### config.mk
export PLATFORM = ihp-sg13g2
export DESIGN_NAME = dma_read_arbiter
export DESIGN_NICKNAME = d
export VERILOG_FILES = /design/src/rtl/dma_read_arbiter.sv
export SDC_FILE = /design/constraint.sdc
export NUM_CORES = 1
export LEC_CHECK = 0
export BUFFER_PORTS_ARGS = -buffer_cell sg13g2_buf_2
export CAP_MARGIN = 20
export CORE_ASPECT_RATIO = 0.75
export CORE_UTILIZATION = 40
export CTS_CLUSTER_SIZE = 4
export DETAILED_ROUTE_END_ITERATION = 7
export HOLD_SLACK_MARGIN = 0.03
export PLACE_DENSITY_LB_ADDON = 0.1
export SKIP_CTS_REPAIR_TIMING = 1
export SYNTH_ARGS = -nofsm -noshare
export SYNTH_HDL_FRONTEND = slang
export SYNTH_SLANG_ARGS = --single-unit
export TNS_END_PERCENT = 1
### constraint.sdc
create_clock -name CLK -period 1.55 [get_ports CLK]
set_input_delay 0.31 -clock CLK [delete_from_list [all_inputs] [get_ports CLK]]
set_output_delay 0.31 -clock CLK [all_outputs]
set_load 0.02 [all_outputs]
### src/rtl/dma_read_arbiter.sv
// Round-robin arbiter sharing one DMA read master among requesters.
// One read in flight: arbitrate, issue, wait (with watchdog), return.
module dma_read_arbiter #(
    parameter int NUM_REQ = 2,
    parameter int ADDR_W  = 32,
    parameter int DATA_W  = 32,
    parameter int TIMEOUT = 255
) (
    input  logic                      CLK,
    input  logic                      RESET,
    input  logic [NUM_REQ-1:0]        i_REQ,
    input  logic [NUM_REQ*ADDR_W-1:0] i_REQ_ADDR,
    output logic [NUM_REQ-1:0]        o_GNT,
    output logic [NUM_REQ-1:0]        o_RVALID,
    output logic [DATA_W-1:0]         o_RDATA,
    output logic                      o_ERR,
    output logic                      o_BUSY,
    output logic                      o_MST_READ,
    output logic [ADDR_W-1:0]         o_MST_ADDR,
    input  logic                      i_MST_READY,
    input  logic                      i_MST_DONE,
    input  logic [DATA_W-1:0]         i_MST_RDATA,
    input  logic                      i_MST_ERR
);

    localparam int OW = (NUM_REQ > 1) ? $clog2(NUM_REQ) : 1;
    localparam int CW = (TIMEOUT > 0) ? $clog2(TIMEOUT + 1) : 1;
    localparam logic [CW-1:0] TMO_LAST =
        (TIMEOUT > 0) ? CW'(TIMEOUT - 1) : '0;
    localparam logic [OW-1:0] LAST_INIT = OW'(NUM_REQ - 1);

    if (NUM_REQ < 2) begin : g_bad_num_req
        $error("dma_read_arbiter needs NUM_REQ >= 2");
    end

    typedef enum logic [1:0] {
        S_IDLE,
        S_ISSUE,
        S_WAIT,
        S_RETURN
    } state_t;

    state_t state_q;
    state_t state_d;

    logic [OW-1:0]      owner_q;
    logic [OW-1:0]      last_q;
    logic [ADDR_W-1:0]  addr_q;
    logic [NUM_REQ-1:0] gnt_q;
    logic [CW-1:0]      cnt_q;
    logic [DATA_W-1:0]  rdata_q;
    logic               err_q;

    logic               pick_vld;
    logic [OW-1:0]      pick;
    logic [OW-1:0]      cand;
    logic [ADDR_W-1:0]  sel_addr;
    logic [NUM_REQ-1:0] pick_oh;
    logic [NUM_REQ-1:0] owner_oh;
    logic               tmo_hit;

    // Round-robin pick: first requester after the last one served.
    always_comb begin
        pick_vld = 1'b0;
        pick     = '0;
        cand     = '0;
        for (int i = 1; i <= NUM_REQ; i++) begin
            cand = OW'((int'(last_q) + i) % NUM_REQ);
            if (!pick_vld && i_REQ[cand]) begin
                pick_vld = 1'b1;
                pick     = cand;
            end
        end
    end

    // Address of the picked requester.
    always_comb begin
        sel_addr = '0;
        for (int k = 0; k < NUM_REQ; k++) begin
            if (OW'(k) == pick) begin
                sel_addr = i_REQ_ADDR[k*ADDR_W +: ADDR_W];
            end
        end
    end

    assign pick_oh  = NUM_REQ'(1) << pick;
    assign owner_oh = NUM_REQ'(1) << owner_q;

    // Watchdog fires on the last allowed WAIT cycle; disabled when 0.
    assign tmo_hit = (TIMEOUT != 0) && (cnt_q == TMO_LAST);

    // State register.
    always_ff @(posedge CLK) begin
        if (RESET) begin
            state_q <= S_IDLE;
        end else begin
            state_q <= state_d;
        end
    end

    // Next-state logic; a completed read beats the watchdog.
    always_comb begin
        state_d = state_q;
        unique case (state_q)
            S_IDLE: begin
                if (pick_vld) begin
                    state_d = S_ISSUE;
                end
            end
            S_ISSUE: begin
                if (i_MST_READY) begin
                    state_d = S_WAIT;
                end
            end
            S_WAIT: begin
                if (i_MST_DONE || tmo_hit) begin
                    state_d = S_RETURN;
                end
            end
            S_RETURN: begin
                state_d = S_IDLE;
            end
            default: begin
                state_d = S_IDLE;
            end
        endcase
    end

    // Transaction registers: owner, address, grant pulse, counter, result.
    always_ff @(posedge CLK) begin
        if (RESET) begin
            owner_q <= '0;
            last_q  <= LAST_INIT;
            addr_q  <= '0;
            gnt_q   <= '0;
            cnt_q   <= '0;
            rdata_q <= '0;
            err_q   <= 1'b0;
        end else begin
            gnt_q <= '0;
            unique case (state_q)
                S_IDLE: begin
                    if (pick_vld) begin
                        owner_q <= pick;
                        addr_q  <= sel_addr;
                        gnt_q   <= pick_oh;
                    end
                end
                S_ISSUE: begin
                    if (i_MST_READY) begin
                        cnt_q <= '0;
                    end
                end
                S_WAIT: begin
                    if (i_MST_DONE) begin
                        rdata_q <= i_MST_RDATA;
                        err_q   <= i_MST_ERR;
                    end else if (tmo_hit) begin
                        rdata_q <= '0;
                        err_q   <= 1'b1;
                    end else begin
                        cnt_q <= cnt_q + CW'(1);
                    end
                end
                S_RETURN: begin
                    last_q <= owner_q;
                end
                default: begin
                end
            endcase
        end
    end

    // Outputs decoded from state; address visible only while in flight.
    always_comb begin
        o_GNT      = gnt_q;
        o_RVALID   = '0;
        o_MST_READ = 1'b0;
        o_MST_ADDR = '0;
        o_BUSY     = (state_q != S_IDLE);
        unique case (state_q)
            S_ISSUE: begin
                o_MST_READ = 1'b1;
                o_MST_ADDR = addr_q;
            end
            S_WAIT: begin
                o_MST_ADDR = addr_q;
            end
            S_RETURN: begin
                o_RVALID = owner_oh;
            end
            default: begin
            end
        endcase
    end

    assign o_RDATA = rdata_q;
    assign o_ERR   = err_q;

endmodule
Yosys cells after proc, flatten, opt, wreduce, memory -nomap -nowiden
Cells that the tools add are included.

Output and inout port bits: 71. Bits of input ports: 103. Word-level logic and storage cells: 63. Flip-flop bits (word level): 79.

$lt $le $gt $ge: 2. Add/sub/neg operators: 3. Bitwise operators: 2. Equal/unequal tests: 9. Shifts and indexed selects: 2. Reduce and logical (&&, ||, !) cells: 13. Mux-type cells: 24.

Operator list (number): $mux 32 (4); $mux 8 (3); $pmux 8 s2 (1); $mux 1 (11); $ne 2x2->1 const B (5); $add 8x1->8 const B (1); $eq 8x8->1 const B (1); $mux 2 (4); $pmux 2 s4 (1); $reduce_bool 2->1 (3); $eq 2x2->1 const B (2); $lt 1x2->1 const B (2); $reduce_and 2->1 (2); $reduce_and 4->1 (1); $shl 1x1->2 const A (2); $reduce_and 3->1 (1); $reduce_or 3->1 (1); $add 1x1->1 const B (2); $eq 2x1->1 const B (1); $logic_not 2->1 (1); $not 1->1 (2); $reduce_or 2->1 (1); $logic_and 1x1->1 (1); $logic_not 1->1 (1); $logic_or 1x1->1 (1).

Longest topological paths before layout
Gate-level depths: netlist (run 1).

Depth in word-level cells: 9. Gate-level depth with buffers: 7. Depth with buffers taken out: 5.

Worst setup path before layout (run 1)
Ideal clock, no wire load.

Path kind: flip-flop to output port. From: register state_q[0]. To: output o_MST_ADDR[10]. Path buffers: 3. Arrival time: 0.898 ns. Path slack: 0.342 ns. Stages on the path, launching flop included: 7. Data required time: 1.240 ns. Cells stage by stage: dfrbpq_1 -> buf_2 -> nor2b_2 -> nand2b_1 -> buf_1 -> buf_2 -> and2_1.

Longest elaborated chain between the ends: 3. Elaborated cells on any way between the ends: 4. Those cells by class: eq/ne (2); mux (1); reduce/logical (1).

Ends and longest elaborated chain: from (decl) (line 43) `state_t state_q;`; from (signal assigned) (line 97) `state_q <= state_d;`; $eq 2x2->1 / $eq 2x1->1 (equally long branches) (line 181) `unique case (state_q)`; $reduce_or 2->1 (no line) *; $mux 32 * (line 181); to (decl) (line 19) `output logic [ADDR_W-1:0] o_MST_ADDR,`.

Every way passes the cells marked *; elsewhere a longest branch is shown, timed or not.

Worst setup path after layout (run 1)
From: register state_q[0]. To: output o_MST_ADDR[26].

The elaborated chain is that of the path after synthesis.

==> flow_metrics.tcl, run 1 <==
set metrics [dict create \
    status "complete, but fails checks" \
    failed_checks "fanout limit" \
    syn-instance-count 537 \
    yosys_most_used_dff "sg13g2_dfrbpq_1" \
    post-route-drc-count 0 \
    number_of_max_fanout_violations_in_the_final_report 1 \
    required_ps 1240 \
    worstPathMaxFanout 8 \
    combined_buffer_and_inverter_count_along_the_critical_path 2 \
    hold_start "i_MST_RDATA[5]" \
    grt_pass1_wl_microns 29660 \
    layout-area-overhead-vs-synth_pct 38.37 \
    clkTransAtPathRegs_ps 30 \
    setup_total_negative_slack_ps 0 \
    power_density_nw_per_um2 530.3 \
    cp.arrival_ps 1130 \
    netlist_area_sq_um 7905 \
    final_net_count 936 \
    core_sq_um 18960 \
    crit_type "reg -> out" \
    worstReg2RegStart "cnt_q[1]" \
    period_needed_ps 1443 \
    slew_headroom 0.8738 \
    final_common_cell "sg13g2_buf_2" \
    drt_first_pass_iters 4 \
    track_usage 0.08393 \
    fin_util 0.5771 \
    p_leak_uw 0.5601 \
    startpoint_type "register" \
    gp_congestion 0.5713 \
    detail_route.wl_per_cell_microns 23.08 \
    most-common-layout-cells "sg13g2_buf_2 (178), sg13g2_tiehi (79), sg13g2_dfrbpq_1 (78), sg13g2_nand2_1 (77), sg13g2_nor3_1 (66)" \
    grt_max_degree 17 \
    post_synthesis_sequential_element_count 79 \
    place.detailed.hpwl_microns 15770 \
    share_of_the_clock_period_used_by_the_worst_path 0.9312 \
    crit_family "simple AND/OR/NAND/NOR gates" \
    tritoncts "built" \
    drt_wl_total_microns 19200 \
    ir_drop_v 0.004241 \
    vias 4311 \
    setup_violations 0 \
    yosysUniqueCellTypes 29 \
    cts.htree.levels 4 \
    post_route_cells_drive_above_1_share 0.2476 \
    worst_setup_path_end_kind "output port" \
    start_util 0.4171 \
    floorplan.die.height_microns 156.8 \
    slew_viol_final 0 \
    route.detailed.vias_per_inst 5.181 \
    ioPinCount 174 \
    port_buffers 173 \
    clock_tree.root_cell "sg13g2_buf_8" \
    max-cap-violations 0 \
    type_of_the_worst_min_delay_path "in -> reg" \
    sinks_on_the_clock_net 79 \
    drtAntennaViolNets 0 \
    num_rows 31 \
    grt_overflow 0 \
    timing.critical_path.slowest_stage_cell "sg13g2_dfrbpq_2" \
    chipWidth_microns 197.3 \
    total_inserted_antenna_cells 0 \
    post_route_skew_ps 3.923 \
    grt_antenna_before_repair 0 \
    clkLatencyLatePin_ps 290 \
    synth-warning-count 1 \
    achievable-frequency_ghz 0.6928 \
    critical_path.startpoint "state_q[0]" \
    detail_route.iter0.violations 232 \
    critical-path-max-stage-delay_ps 210 \
    crit_chain "nor2b_2 > nand2b_2 > buf_4 > and2_1 > buf_2" \
    hold_viol 0 \
    synth_seq_area_share 0.4896 \
    fp.dieArea_sq_um 30930 \
    setup_repair_after_global_routing_missed_its_margin "false" \
    post_synth.cell_area_avg_sq_um 14.72 \
    cts-buffers-inserted 17 \
    taps 0 \
    worst-slew-pin-transition_ps 316.4 \
    via_count_of_the_first_global_routing_pass 4645 \
    clockBufferDepth 2 \
]
==> worst reg2reg max path, stage delays in order, from the launching register on <==
cell and delay, ps:
sg13g2_dfrbpq_1 250, sg13g2_nand4_1 190, sg13g2_or3_1 280, sg13g2_a21oi_2 220, sg13g2_buf_1 220, sg13g2_o21ai_1 110
==> state kept, by name, summed over array words and instances, names as in the netlist <==
register / count
cnt_q: 8
owner_q: 1
state_q: 2
o_GNT: 2
last_q: 1
o_RDATA: 32
o_ERR: 1
addr_q: 32
==> cells in the mapped netlist, types with 4 or more instances <==
library cell,number,area share
sg13g2_dfrbpq_1,79,0.49
sg13g2_nand2_1,77,0.071
sg13g2_nor3_1,66,0.076
sg13g2_a21oi_1,43,0.049
sg13g2_inv_1,39,0.027
sg13g2_o21ai_1,39,0.045
sg13g2_nor2_1,38,0.035
sg13g2_and3_1,35,0.056
sg13g2_and2_1,32,0.037
sg13g2_buf_1,28,0.026
sg13g2_buf_2,15,0.017
sg13g2_nand3_1,10,0.011
sg13g2_a221oi_1,5,0.0092
sg13g2_nand4_1,5,0.0069
sg13g2_buf_8,4,0.012
sg13g2_nand2b_1,4,0.0046
sg13g2_nand3b_1,4,0.0064
==> final timing paths <==
kind                     to  cells past startpoint  slack, ps
max          o_MST_ADDR[26]                      5        110
min              o_RDATA[5]                      3        170
max reg2reg     o_RDATA[26]                      5        150
min reg2reg     o_RDATA[25]                      2        290
==> final cells by class <==
cell class                 count  area [sq um]
fill                        1081          8016
timing repair buffer         247          2154
sequential                    79          3872
clock buffer                  17         749.3
inverter                      39         212.3
multi-input combinational    370          3373
tie                           79         573.4
clock inverter                 1         5.443
==> per-layer routing <==
layer / GRT usage / wire length [microns] / up-vias
Metal3: 0.1386 / 8734 / 42
Metal4: 0.003246 / 434 / 0
Metal5: 0 / 0 / -
Metal2: 0.2016 / 10030 / 1904
Metal1: - / - / 2365
==> where the power goes <==
part	internal [uW]	switching, uW
Clock	1540	659
Combinational	274	363
Sequential	2920	44.3
==> stage by stage <==
stage          total power, uW  hold slack, ps  area [sq um]  instances  setup slack, ps
2_1_floorplan             3343           287.4          8471        615            341.9
5_1_grt                   6000           155.6         10940        832            9.586
3_3_place_gp              3591           278.8         10120        810            214.9
3_5_place_dp              3605           285.2         10120        810            140.2
4_1_cts                   5823           150.4         10880        828           -177.1
6_report                  5801           174.4         10940        832            106.6
==> cell families after synthesis <==
kind of cell | count (synthesis) | synth area share
flops | 79 | 0.4896
other cells | 1 | 0.0009181
buf+inv | 87 | 0.08354
simple gates | 282 | 0.3209
compound gates | 88 | 0.1051
Note: power is estimated with default switching activity, not from simulation.
==> run 2: changes to the inputs <==
--- a/config.mk
+++ b/config.mk
@@ -8,10 +8,10 @@
 export BUFFER_PORTS_ARGS = -buffer_cell sg13g2_buf_2
 export CAP_MARGIN = 20
 export CORE_ASPECT_RATIO = 0.75
-export CORE_UTILIZATION = 40
+export CORE_UTILIZATION = 50
 export CTS_CLUSTER_SIZE = 4
 export DETAILED_ROUTE_END_ITERATION = 7
-export HOLD_SLACK_MARGIN = 0.03
+export HOLD_SLACK_MARGIN = 0.08
 export PLACE_DENSITY_LB_ADDON = 0.1
 export SKIP_CTS_REPAIR_TIMING = 1
 export SYNTH_ARGS = -nofsm -noshare
==> run 2 against run 1 <==
  * Clock-buffer cell count unchanged
  * Critical path depth rose by 1
  * Global-route usage grew 1.5 points
  * Setup slack worse by 33 ps
  * Register-to-register slack improved by 40 ps
  * Clock skew is 1.1 ps higher
  * Cell count is 0.96% lower
  * The run still ends with fanout limit unresolved
  * Maximum frequency fell by 2.2%
==> flow_metrics.tcl, run 2 (synthesized netlist as in run 1, its figures left out) <==
set metrics [dict create \
    design_power_total_uw 5809 \
    final_net_count 928 \
    drtAntennaViolNets 0 \
    worst-slew-pin-transition_ps 383.6 \
    cts.htree.levels 4 \
    chipWidth_microns 180.2 \
    crit_chain "nor2b_2 > nand2b_2 > buf_8 > buf_8 > and2_1 > buf_2" \
    layout-area-overhead-vs-synth_pct 38.65 \
    max-cap-violations 0 \
    port_buffers 173 \
    number_of_max_fanout_violations_in_the_final_report 1 \
    timing.critical_path.slowest_stage_cell "sg13g2_dfrbpq_2" \
    combined_buffer_and_inverter_count_along_the_critical_path 3 \
    fillCellCount 756 \
    status "complete, but fails checks" \
    grt_pass1_wl_microns 29300 \
    crit_family "simple AND/OR/NAND/NOR gates" \
    grt_overflow 0 \
    detail_route.iter0.violations 227 \
    grt_antenna_before_repair 0 \
    most-common-layout-cells "sg13g2_buf_2 (181), sg13g2_tiehi (79), sg13g2_nand2_1 (77), sg13g2_dfrbpq_1 (77), sg13g2_nor3_1 (66)" \
    post_route_skew_ps 5.030 \
    sinks_on_the_clock_net 79 \
    slew_headroom 0.8470 \
    clock_tree.root_cell "sg13g2_buf_8" \
    worst_setup_path_end_kind "output port" \
    setup_repair_after_global_routing_missed_its_margin "false" \
    setup_violations 0 \
    path_common_cell "sg13g2_buf_8" \
    gp_congestion 0.5658 \
    tritoncts "built" \
    slew_viol_final 0 \
    p_leak_uw 0.3375 \
    post-route-drc-count 0 \
    final_common_cell "sg13g2_buf_2" \
    clkTransAtPathRegs_ps 30 \
    vias 4352 \
    hold_viol 0 \
    cp.arrival_ps 1170 \
    period_needed_ps 1476 \
    start_util 0.5170 \
    clockBufferDepth 2 \
    drt_wl_total_microns 18970 \
    grt_max_degree 17 \
    track_usage 0.09860 \
    clkLatencyLatePin_ps 290 \
    core_sq_um 15290 \
    startpoint_type "register" \
    post_route_cells_drive_above_1_share 0.2597 \
    power_density_nw_per_um2 530.0 \
    total_inserted_antenna_cells 0 \
    num_rows 28 \
    taps 0 \
    required_ps 1240 \
    ioPinCount 174 \
    place.detailed.hpwl_microns 15330 \
    failed_checks "fanout limit" \
    type_of_the_worst_min_delay_path "in -> reg" \
    hold_ws_ps 180.2 \
    route.detailed.vias_per_inst 5.282 \
    ir_drop_v 0.01359 \
    achievable-frequency_ghz 0.6775 \
    drt_first_pass_iters 4 \
    floorplan.die.height_microns 143.9 \
    fp.dieArea_sq_um 25930 \
    detail_route.wl_per_cell_microns 23.02 \
    share_of_the_clock_period_used_by_the_worst_path 0.9522 \
    cts-buffers-inserted 17 \
    critical-path-max-stage-delay_ps 200 \
    crit_type "reg -> out" \
    via_count_of_the_first_global_routing_pass 4518 \
    worstPathMaxFanout 8 \
]
run 2: cell types whose count changed in the layout (fill, tap and decap cells not counted):
cell	before	now
sg13g2_buf_8	2	7
sg13g2_buf_1	65	51
sg13g2_buf_4	3	1
sg13g2_buf_2	178	181
sg13g2_nand2b_1	3	2
sg13g2_dfrbpq_2	1	2
sg13g2_dfrbpq_1	78	77
sg13g2_nand2b_2	1	2
run 2: final cells by class:
type	count	area (sq um)	area share
Sequential cell	79	3874	0.3534
Clock inverter	1	5.443	0.0004966
Timing Repair Buffer	239	2168	0.1978
Multi-Input combinational cell	370	3378	0.3082
Clock buffer	17	749.3	0.06837
Inverter	39	212.3	0.01937
Tie cell	79	573.4	0.05231
run 2: metal layers:
metal / wire (microns) / up-vias / track usage
Metal5: 0 / - / 0
Metal4: 510 / 0 / 0
Metal3: 8189 / 94 / 0.1532
Metal2: 10270 / 1923 / 0.2561
Metal1: - / 2335 / -
run 2: worst paths after layout:
| kind | cells past startpoint | endpoint | from | slack [ps] |
|---|---|---|---|---|
| max | 6 | o_MST_ADDR[1] | state_q[0] | 70 |
| min | 3 | o_RDATA[7] | i_MST_RDATA[7] | 180 |
| max reg2reg | 5 | o_RDATA[5] | cnt_q[1] | 190 |
| min reg2reg | 2 | o_RDATA[24] | o_RDATA[24] | 290 |
run 2: report_power, final:
part / internal, uW / switching, uW / total, uW
clock: 1540 / 651 / 2190
sequential: 2920 / 46.0 / 2960
combinational: 287 / 365 / 652
total: 4750 / 1060 / 5810
run 2: stage by stage:
step	setup TNS (ps)	setup slack [ps]	cell area (sq um)	util	std cells
4_1_cts	-3490	-161.4	10900	0.7129	818
5_1_grt	0	8.948	10960	0.7168	824
3_5_place_dp	0	173.7	10150	0.6635	800
6_report	0	74.06	10960	0.7168	824
3_3_place_gp	0	207.9	10150	0.6635	800
2_1_floorplan	0	341.9	8471	-	615
run 2: worst register-to-register path, stage delays in order, from the launching register on:
cell and delay, ps:
sg13g2_dfrbpq_1 260, sg13g2_nand4_1 190, sg13g2_or3_1 280, sg13g2_a21oi_2 180, sg13g2_buf_1 210, sg13g2_o21ai_1 110
